## src/rtl/option22_seq_ctrl.sv

```systemverilog
// option22_seq_ctrl: round-robin byte read/write access controller for a rotating serial buffer.
// Mirrors the buffer's rotation position and drives write/din while the target word passes.
module option22_seq_ctrl #(
  parameter int WORD_COUNT = 64,
  parameter int ADDR_W     = 6
) (
  input  logic                  clk,
  input  logic                  reset,
  input  logic [1:0]            req_valid,
  input  logic [1:0]            req_write,
  input  logic [2*ADDR_W-1:0]   req_addr,
  input  logic [15:0]           req_wdata,
  output logic [1:0]            req_ready,
  output logic                  rsp_valid,
  output logic                  rsp_id,
  output logic [7:0]            rsp_rdata,
  output logic                  buf_reset,
  output logic                  buf_write,
  output logic                  buf_din,
  input  logic [7:0]            buf_byte
);
  localparam int PW = $clog2(WORD_COUNT) + 3;
  typedef enum logic [1:0] {IDLE, WAIT, XFER, RESP} state_t;
  state_t              r_state;
  logic [PW-1:0]       r_pos;
  logic                r_last, r_wr, r_id;
  logic [ADDR_W-1:0]   r_addr;
  logic [7:0]          r_wdata;
  logic                w_g, w_pre;
  logic [2:0]          w_phase;
  assign buf_reset = ~reset;
  assign w_g       = &req_valid ? ~r_last : req_valid[1];
  assign w_phase   = r_pos[2:0];
  // one cycle early so the registered write/din line up with the word's first bit
  assign w_pre     = (r_pos + PW'(1)) == {r_addr, 3'b000};
  always_ff @(posedge clk) begin
    if (!reset) begin
      r_state   <= IDLE;
      r_pos     <= '0;
      r_last    <= 1'b1;
      r_wr      <= 1'b0;
      r_id      <= 1'b0;
      r_addr    <= '0;
      r_wdata   <= '0;
      req_ready <= '0;
      rsp_valid <= 1'b0;
      rsp_id    <= 1'b0;
      rsp_rdata <= '0;
      buf_write <= 1'b0;
      buf_din   <= 1'b0;
    end else begin
      r_pos     <= r_pos + PW'(1);
      req_ready <= '0;
      rsp_valid <= 1'b0;
      case (r_state)
        IDLE: if (|req_valid) begin
          req_ready <= w_g ? 2'b10 : 2'b01;
          r_last    <= w_g;
          r_id      <= w_g;
          r_wr      <= w_g ? req_write[1] : req_write[0];
          r_addr    <= w_g ? req_addr[2*ADDR_W-1:ADDR_W] : req_addr[ADDR_W-1:0];
          r_wdata   <= w_g ? req_wdata[15:8] : req_wdata[7:0];
          r_state   <= WAIT;
        end
        WAIT: if (w_pre) begin
          buf_write <= r_wr;
          buf_din   <= r_wr & r_wdata[7];
          r_state   <= XFER;
        end
        XFER: if (w_phase == 3'd7) begin
          buf_write <= 1'b0;
          buf_din   <= 1'b0;
          r_state   <= RESP;
        end else begin
          buf_din   <= r_wr & r_wdata[3'd6 - w_phase];
        end
        RESP: begin
          rsp_valid <= 1'b1;
          rsp_rdata <= buf_byte;
          rsp_id    <= r_id;
          r_state   <= IDLE;
        end
        default: r_state <= IDLE;
      endcase
    end
  end
endmodule

```

## config.mk

```make
export PLATFORM = asap7
export DESIGN_NAME = option22_seq_ctrl
export DESIGN_NICKNAME = d
export VERILOG_FILES = /design/src/rtl/option22_seq_ctrl.sv
export SDC_FILE = /design/constraint.sdc
export NUM_CORES = 1
export LEC_CHECK = 0
export BUFFER_PORTS_ARGS = -buffer_cell BUFx2_ASAP7_75t_R
export CAP_MARGIN = 20
export CORE_MARGIN = 1
export CORE_UTILIZATION = 49
export CORNER = TC
export CTS_BUF_LIST = BUFx8_ASAP7_75t_R BUFx16f_ASAP7_75t_R
export DETAILED_ROUTE_END_ITERATION = 10
export PLACE_DENSITY = 0.85
export SYNTH_ARGS = -nofsm -noshare
export SYNTH_HDL_FRONTEND = slang
export SYNTH_SLANG_ARGS = --single-unit
```

## constraint.sdc

```tcl
# times in ps, capacitances in fF
create_clock -name clk -period 280 [get_ports clk]
set_input_delay 28 -clock clk [delete_from_list [all_inputs] [get_ports clk]]
set_output_delay 28 -clock clk [all_outputs]
set_load 1 [all_outputs]
```

==> metrics.txt, run 1 <==
vias per inst=~6.4; routability congestion estimate from global placement=0.551; horizontal die dimension=10.0 microns; Num CTS Buffers=5; count of pins over their slew limit=0; count of hold buffers inserted by post-cts repair=0; Synth Cell Area=31.4 sq um; via count=roughly 2400; clock buffer depth=2; total number of H-tree levels=2; DP HPWL=about 460 microns; unrepaired setup endpoints after global routing=true; result of the run=complete, but fails checks; number of hold violations in the final report=0; number of gates resized after cts=0; effective utilization at floorplan=50.5%; initial DRC count=55; source-to-sink clock delay at the later pin of the worst-skew pair=48 ps; PwrDens=10500 nW/um^2; total wire length=604 microns; sort of element at the start of the critical path=flip-flop; final critical path time including I/O delays and setup=296 ps; Critical Path AT=roughly 340 ps; cell count after synthesis=252; Final setup viols=4; DRC errors left=0; failing checks=setup timing; number of nets with antenna violations after routing=0; TritonCTS Sinks=42; share of post-route cells with drive strength above 1=49.2%; Crit Reg-Reg Startpoint=r_pos[4]; kind of end point of the critical path=flip-flop; number of max-cap violations=0; final period utilization=106%; mean post-synth cell area=0.125 sq um; post-CTS clock slew at the launch and capture registers of the worst setup and hold paths=approximately 17 ps; synthesis-to-layout area growth=24.3%; master cell of the clock root buffer=BUFx8; register area share after synthesis=just under 40%; pin slew with the least headroom to its limit=approximately 120 ps; maximum single-stage delay on the critical path=just over 60 ps; via count of the first global-routing pass=approximately 2300; fin worst setup slack=-15.5 ps; final-stage net count=362; Worst Hold Launch=reset; Routed wire per std cell=roughly 1.6 microns; Fillers=319; start-to-end type of the worst setup path=reg -> reg; adder-cell area share of the yosys netlist=0%; TritonCTS clock tree=built; IO Count=57; CP top delay family=compound AO/OA/AOI/OAI gates; area of the die=approximately 100 sq um; largest net degree at the start of global routing=25; combined buffer and inverter count along the critical path=1; leakage power=0.0368 uW; Ant. Diodes=0; peak ir drop on the vdd network=2.93 mV; beginning of the critical path=r_pos[4]; worst slack at placement=-16.0 ps; type of the tightest min-delay check=in -> reg; cell type of the slowest stage on the worst timing path=OR5x1; CP Cell Sequence=BUFx3, XOR2x2, OR3x1, AO32x1, OR5x1, OA211x2, AO21x2; setup tns final=-33.8 ps; detailed-router iteration count before antenna repair=4; most frequent cells in the layout=BUFx2, DFFHQNx1, INVx1, AND2x2, OA211x2; area share of and/or/nand/nor cells after synthesis=a little over a quarter; most common library cell in the layout ignoring fill and taps=BUFx2; Distinct cells, synth=28; number of warning messages in the yosys log=1; XOR/XNOR Fraction of Synth Area=4.13%; net count of the mapped netlist=294; worst clock skew=2.35 ps; total routing resource utilization after global routing=under 10%; largest family of logic cells by synthesized area=simple AND/OR/NAND/NOR gates; data required time of the critical path=326 ps; number of flip-flops and latches in the synthesized netlist=42; area inside the core boundary=62.2 sq um; # Post-CTS Setup Buffers=0; final standard cell area without fillers=39.0 sq um; Compound-Gate Fraction of Synth Area=between 20% and 30%; global-route wire length before repair=999 microns; Achievable Freq=3.38 GHz; buffers added on ports=56; die height=10.0 microns; Relative slew margins=a little over three fifths; highest fanout seen on the critical path=5; Area after DPL=37.8 sq um; gr ovfl total=0; number of placement rows=29
## stage by stage
step                      hold slack (ps)  cells  utilization [%]  total power (uW)
final                                24.0    379             62.8               412
after global routing                 26.6    379             62.8               422
after CTS                            23.7    379             62.8               412
after detailed placement             75.3    371             60.8               278
after global placement               74.6    371             60.8               277
after floorplan                      42.7    252                -               261
## worst paths after layout
| check | to | cells past startpoint | slack [ps] |
|---|---|---|---|
| max | buf_din | 7 | -16 |
| min | req_ready[0] | 2 | 24 |
| min reg2reg | rsp_rdata[2] | 2 | 76 |
| max reg2reg | buf_din | 7 | -16 |
## area by class of cell
| type | count | area [sq um] | area share [%] |
|---|---|---|---|
| clock buffer | 6 | 1.05 | 2.69 |
| clock inverter | 2 | 0.160 | 0.411 |
| inverter | 31 | 1.36 | 3.47 |
| multi-input combinational | 165 | 16.7 | 42.7 |
| sequential | 42 | 12.2 | 31.4 |
| tap | 58 | 1.69 | 4.33 |
| timing repair buffer | 75 | 5.86 | 15.0 |
## Yosys cell counts, drive strengths merged
cell	count	share of area, %
DFFHQN	42	39
NAND2	20	5.6
XOR2	3	1.5
BUF	14	3.6
AND2	30	8.4
AO21	19	5.3
AO32	1	0.37
OR3	17	4.7
OR2	5	1.4
AOI221	1	0.65
XNOR2	5	2.6
AOI211	2	1.1
AND3	11	3.1
INV	31	4.3
AO221	1	0.46
NOR2	5	1.4
OR4	3	0.98
OAI21	6	2.2
OR5	1	0.37
AND4	2	0.70
OA211	28	10
NAND3	1	0.51
OA21	4	1.3
## routing by layer
layer  track usage [%]  wire length [microns]
M7                   0                      0
M6                   0                      0
M5                3.43                     37
M4                3.00                     45
M3                14.7                    281
M2                17.2                    239
## cell families (layout without fill, tap and decap cells)
kind of cell	after synthesis	after routing
simple gates	95	95
compound gates	62	62
buf+inv	45	114
flops	42	42
xor+xnor	8	8
## where the power goes
part	switching (uW)	internal (uW)
Clock	63.3	76.2
Sequential	8.34	190
Combinational	31.8	41.9
Total	103	308
## flip-flops by register name, summed over array words and instances, names as in the netlist, 2 cells and up
signal     flops
r_pos          9
r_wdata        8
rsp_rdata      8
r_addr         6
r_state        2
req_ready      2
## repair_timing
item                                    4_1_cts  5_1_grt
hold endpoints to repair                      0        0
pin swaps                                     4        3
endpoints found under the setup margin        4        4
No activity file was read; power rests on OpenSTA's default activity.
==> run 2: changes to the inputs <==
--- a/config.mk
+++ b/config.mk
@@ -8,11 +8,12 @@
 export BUFFER_PORTS_ARGS = -buffer_cell BUFx2_ASAP7_75t_R
 export CAP_MARGIN = 20
 export CORE_MARGIN = 1
-export CORE_UTILIZATION = 49
+export CORE_UTILIZATION = 59
 export CORNER = TC
 export CTS_BUF_LIST = BUFx8_ASAP7_75t_R BUFx16f_ASAP7_75t_R
 export DETAILED_ROUTE_END_ITERATION = 10
-export PLACE_DENSITY = 0.85
+export GPL_TIMING_DRIVEN = 0
+export PLACE_DENSITY = 0.95
 export SYNTH_ARGS = -nofsm -noshare
 export SYNTH_HDL_FRONTEND = slang
 export SYNTH_SLANG_ARGS = --single-unit
==> constraint.sdc (replaced) <==
# times in ps, capacitances in fF
create_clock -name clk -period 347 [get_ports clk]
set_input_delay 34.7 -clock clk [delete_from_list [all_inputs] [get_ports clk]]
set_output_delay 34.7 -clock clk [all_outputs]
set_load 1 [all_outputs]
==> metrics.txt, run 2 (synthesis results as in run 1) <==
total wire length=618 microns; unrepaired setup endpoints after global routing=false; Crit Reg-Reg Startpoint=r_pos[4]; type of the tightest min-delay check=in -> reg; worst clock skew=between 2 and 2.5 ps; final critical path time including I/O delays and setup=335 ps; peak ir drop on the vdd network=2.94 mV; Ant. Diodes=0; gr ovfl total=0; start-to-end type of the worst setup path=reg -> reg; count of placed standard cells including taps=360; pin slew with the least headroom to its limit=76.8 ps; CP Cell Sequence=OR4x1, OA211x2, OR3x1, OR5x1, OA211x2, AO21x2; final period utilization=96.5%; Num CTS Buffers=5; worst reg2reg setup slack=12 ps; setup tns final=0 ps; count of pins over their slew limit=0; share of post-route cells with drive strength above 1=roughly 48%; Fillers=roughly 260; total number of H-tree levels=2; PwrDens=8570 nW/um^2; Final setup viols=0; area of the die=86.4 sq um; source-to-sink clock delay at the later pin of the worst-skew pair=48 ps; number of placement rows=26; Cells on Worst Hold Path=3; sort of element at the start of the critical path=flip-flop; net load switching power=79.5 uW; number of max-cap violations=0; largest net degree at the start of global routing=13; hold worst-path end=rsp_valid; effective utilization at floorplan=roughly 60%; area inside the core boundary=50.8 sq um; via count=2393; most frequent cells in the layout=BUFx2, DFFHQNx1, INVx1, AND2x2, OA211x2; most common library cell in the layout ignoring fill and taps=BUFx2; data required time of the critical path=392 ps; final non-filler cell total=368; # Post-CTS Setup Buffers=0; leakage power=around 0.034 uW; clock buffer depth=2; detailed-router iteration count before antenna repair=4; kind of end point of the critical path=flip-flop; CP most frequent cell=OA211x2; number of cells on the worst reg-to-reg path=6; clock network power share=32.7%; maximum single-stage delay on the critical path=75 ps; routability congestion estimate from global placement=0.526; total routing resource utilization after global routing=a little under a tenth; synthesis-to-layout area growth=21.5%; TritonCTS clock tree=built; die height=9.29 microns; Area after DPL=around 37 sq um; highest fanout seen on the critical path=6; Internal=247 uW; Critical Path AT=379 ps; number of gates resized after cts=0; count of hold buffers inserted by post-cts repair=0; Routed wire per std cell=between 1.5 and 2 microns; number of hold violations in the final report=0; DRC errors left=0; buffers added on ports=56; TritonCTS Sinks=between 40 and 50; via count of the first global-routing pass=2339; global-route wire length before repair=between 1 and 1.5 mm; final standard cell area without fillers=38.1 sq um; Achievable Freq=about 3 GHz; worst hold margin=23.2 ps; result of the run=finished, final reports clean; IO Count=57; post-CTS clock slew at the launch and capture registers of the worst setup and hold paths=about 16 ps; power share of the sequential group=48.7%; cell type of the slowest stage on the worst timing path=DFFHQNx1; Worst Hold Launch=reset; number of nets with antenna violations after routing=0; initial DRC count=79; Relative slew margins=76.0%; DP HPWL=477 microns; Biggest register=r_pos; master cell of the clock root buffer=BUFx8; vias per inst=6.50; endpoint of the worst-slack reg-to-reg timing path=buf_din; Largest register FFs=9; sw frac=about a quarter; Regs by FF count=r_pos: 9 flops, r_wdata: 8 flops, rsp_rdata: 8 flops; part of the total power dissipated in combinational logic=18.6%; final-stage net count=357; horizontal die dimension=just over 9 microns
[run 2: cell count changes in the layout (fill, tap and decap cells not counted)]
cell and change:
INVx6 -1, INVx2 +1, BUFx6f -1, BUFx3 -15
BUFx2 +11
[run 2: worst max path at each step]
| stage | start | end | slack [ps] |
|---|---|---|---|
| final | r_pos[4] | buf_din | 12 |
| after global routing | r_pos[4] | buf_din | 8 |
| after CTS | r_pos[4] | buf_din | 14 |
| after detailed placement | r_pos[4] | buf_write | 16 |
| after global placement | r_pos[4] | buf_write | 18 |
| after floorplan | r_pos[4] | buf_write | 31 |
[run 2: through the flow]
step | power (uW) | util, % | setup WS (ps)
6_report | 327 | 75.1 | 12.2
5_1_grt | 335 | 75.1 | 7.89
4_1_cts | 327 | 75.1 | 14.1
3_5_place_dp | 224 | 72.8 | 15.7
3_3_place_gp | 223 | 72.8 | 18.0
2_1_floorplan | 210 | - | 31.3
[run 2: area by class of cell]
class / instances / area, sq um / area share (%)
multi-input combinational: 165 / 16.7 / 43.7
sequential: 42 / 12.2 / 32.1
timing repair buffer: 56 / 4.08 / 10.7
tap: 52 / 1.52 / 3.98
inverter: 31 / 1.36 / 3.56
buffer: 14 / 1.12 / 2.94
clock buffer: 6 / 1.05 / 2.75
clock inverter: 2 / 0.102 / 0.268
[run 2: power groups by stage]
stage	Clock [uW]	Combinational, uW	Sequential (uW)
global placement	0	59.4	164
floorplan	0	47.1	163
detailed placement	0	60.3	164
finish	107	60.7	159
global route	112	63.8	160
CTS	107	60.6	159
[run 2: layer usage]
| metal | wire (microns) | GRT usage, % |
|---|---|---|
| M6 | 0 | 0 |
| M3 | 299 | 18.7 |
| M5 | 45 | 4.70 |
| M7 | 0 | 0 |
| M2 | 218 | 18.9 |
| M4 | 54 | 2.91 |
[run 2: worst max-delay path: cells and delay by family, from the launching register on]
kind	cells	cell delay, ps
flip-flops	1	75
AND/OR/NAND/NOR	3	153
AO/OA/AOI/OAI	3	102
==> run 3: changes to the inputs <==
--- a/config.mk
+++ b/config.mk
@@ -5,6 +5,7 @@
 export SDC_FILE = /design/constraint.sdc
 export NUM_CORES = 1
 export LEC_CHECK = 0
+export ABC_AREA = 1
 export BUFFER_PORTS_ARGS = -buffer_cell BUFx2_ASAP7_75t_R
 export CAP_MARGIN = 20
 export CORE_MARGIN = 1
==> metrics.txt, run 3 <==
Relative slew margins=73.6%; master cell of the clock root buffer=BUFx8; part of the total power dissipated in combinational logic=26.2%; die height=9.28 microns; Distinct cells, synth=28; maximum single-stage delay on the critical path=77 ps; IO Count=57; horizontal die dimension=9.28 microns; type of the tightest min-delay check=in -> reg; PwrDens=around 9700 nW/um^2; endpoint of the worst-slack reg-to-reg timing path=r_state[1]; start-to-end type of the worst setup path=reg -> reg; buffers added on ports=55; largest net degree at the start of global routing=12; area inside the core boundary=around 51 sq um; post-CTS clock slew at the launch and capture registers of the worst setup and hold paths=about 16 ps; unrepaired setup endpoints after global routing=false; vias per inst=6.53; Compound-Gate Fraction of Synth Area=27.8%; number of cells on the worst reg-to-reg path=9; synthesis-to-layout area growth=20.8%; power share of the sequential group=47.7%; Critical Path AT=352 ps; pin slew with the least headroom to its limit=84.6 ps; count of hold buffers inserted by post-cts repair=0; Fillers=256; # Post-CTS Setup Buffers=0; Largest register FFs=9; number of max-cap violations=0; Ant. Diodes=0; DP HPWL=472 microns; cell taking the most area after synthesis=DFFHQNx1; Crit Reg-Reg Startpoint=r_pos[0]; sw frac=~29%; total routing resource utilization after global routing=a little under a tenth; net load switching power=roughly 100 uW; adder-cell area share of the yosys netlist=0%; number of nets with antenna violations after routing=0; share of post-route cells with drive strength above 1=34.2%; final critical path time including I/O delays and setup=about 320 ps; final-stage net count=352; area share of and/or/nand/nor cells after synthesis=20.6%; TritonCTS clock tree=built; via count of the first global-routing pass=2288; clock network power share=around a quarter; setup tns final=0 ps; cell type of the slowest stage on the worst timing path=DFFHQNx1; CP top delay family=simple AND/OR/NAND/NOR gates; worst reg2reg setup slack=31 ps; Internal=between 200 and 300 uW; area of the die=86.1 sq um; Achievable Freq=around 3.2 GHz; most common library cell in the layout ignoring fill and taps=BUFx2; effective utilization at floorplan=61.5%; proportion of netlist area held by the largest area contributor=39.2%; DRC errors left=0; kind of end point of the critical path=flip-flop; overall power after layout=367 uW; number of gates resized after cts=0; total number of H-tree levels=2; number of flip-flops and latches in the synthesized netlist=42; Biggest register=r_pos; Commonest cells post-synth=INVx1, DFFHQNx1, AO21x1; net count of the mapped netlist=290; data required time of the critical path=383 ps; result of the run=finished, final reports clean; via count=between 2000 and 2500; cell count after synthesis=248; sort of element at the start of the critical path=flip-flop; leakage power=between 0.03 and 0.04 uW; highest fanout seen on the critical path=7; Primary FF master, synth=DFFHQNx1; worst clock skew=2.30 ps; count of pins over their slew limit=0; TritonCTS Sinks=42; peak ir drop on the vdd network=2.46 mV; register area share after synthesis=39.2%; mean post-synth cell area=approximately 0.13 sq um; CP most frequent cell=NOR2x2; most frequent cells in the layout=BUFx2, INVx1, DFFHQNx1, AO21x1, NOR2x1; Num CTS Buffers=5; Synth Cell Area=31.2 sq um; initial DRC count=51; Async S/R FF share, synth=0%; detailed-router iteration count before antenna repair=2; Routed wire per std cell=1.67 microns; Cells on Worst Hold Path=2; Final setup viols=0; gr ovfl total=0; routability congestion estimate from global placement=about 0.52; hold worst-path end=r_wr; critical path depth=9; combined buffer and inverter count along the critical path=0; number of placement rows=26; total wire length=606 microns; global-route wire length before repair=994 microns; most frequent cell after synthesis=INVx1; number of warning messages in the yosys log=1; CP Cell Sequence=NOR2x2, NAND2x2, NOR2x2, NAND3x1, AOI21x1, NOR2x1, NAND2x1, OAI21x1, AND3x2; source-to-sink clock delay at the later pin of the worst-skew pair=48 ps; largest family of logic cells by synthesized area=compound AO/OA/AOI/OAI gates; Regs by FF count=r_pos: 9 flops, r_wdata: 8 flops, rsp_rdata: 8 flops; cell types with the largest area share after synthesis=DFFHQNx1, AO21x1, INVx1, NOR2x1, OA211x2; Worst Hold Launch=req_write[1]; number of hold violations in the final report=0; final period utilization=91.1%; XOR/XNOR Fraction of Synth Area=3.22%; clock buffer depth=2
[run 3: power by group through the flow]
stage                     sequential, uW  clock [uW]  combinational, uW
final                                175        95.7               95.9
after global routing                 176         100                100
after CTS                            175        95.4               95.6
after detailed placement             180           0               94.5
after global placement               179           0               93.0
after floorplan                      179           0               75.4
[run 3: layer usage]
layer | track usage [%] | vias up | routed length [microns]
M7 | 0 | - | 0
M6 | 0 | 0 | 0
M5 | 3.90 | 0 | 35
M4 | 4.20 | 40 | 70
M3 | 17.7 | 156 | 297
M2 | 18.4 | 1223 | 202
M1 | - | 944 | -
[run 3: how the worst max path moves through the flow]
stage	start	endpoint
global route	r_pos[0]	buf_din
CTS	r_pos[0]	r_state[1]
global placement	r_pos[0]	r_state[1]
detailed placement	r_pos[0]	r_state[1]
floorplan	r_pos[0]	r_state[1]
finish	r_pos[0]	r_state[1]
[run 3: cell type report]
class                      count  area, sq um  share of cell area [%]
buffer                        10        0.744                    1.97
clock buffer                   5        0.875                    2.32
clock inverter                 2       0.0875                   0.232
inverter                      48         2.13                    5.64
multi-input combinational    148         16.1                    42.7
sequential                    42         12.2                    32.5
tap                           52         1.52                    4.02
timing repair buffer          55         4.01                    10.6
[run 3: cell families (layout without fill, tap and decap cells)]
| family | count (synthesis) | in the layout |
|---|---|---|
| compound gates | 82 | 82 |
| xor+xnor | 6 | 6 |
| buf+inv | 58 | 120 |
| flops | 42 | 42 |
| simple gates | 60 | 60 |
[run 3: stage by stage]
step                      cell area (sq um)  utilization, %  cells  setup WS, ps  hold slack [ps]
final                                  37.7            74.3    362          30.9             8.20
after global routing                   37.7            74.3    362          18.3             7.45
after floorplan                        31.2               -    248          51.9             42.9
after detailed placement               36.8            72.4    355          30.1             54.3
after CTS                              37.7            74.3    362          32.7             8.15
after global placement                 36.8            72.4    355          32.7             53.4
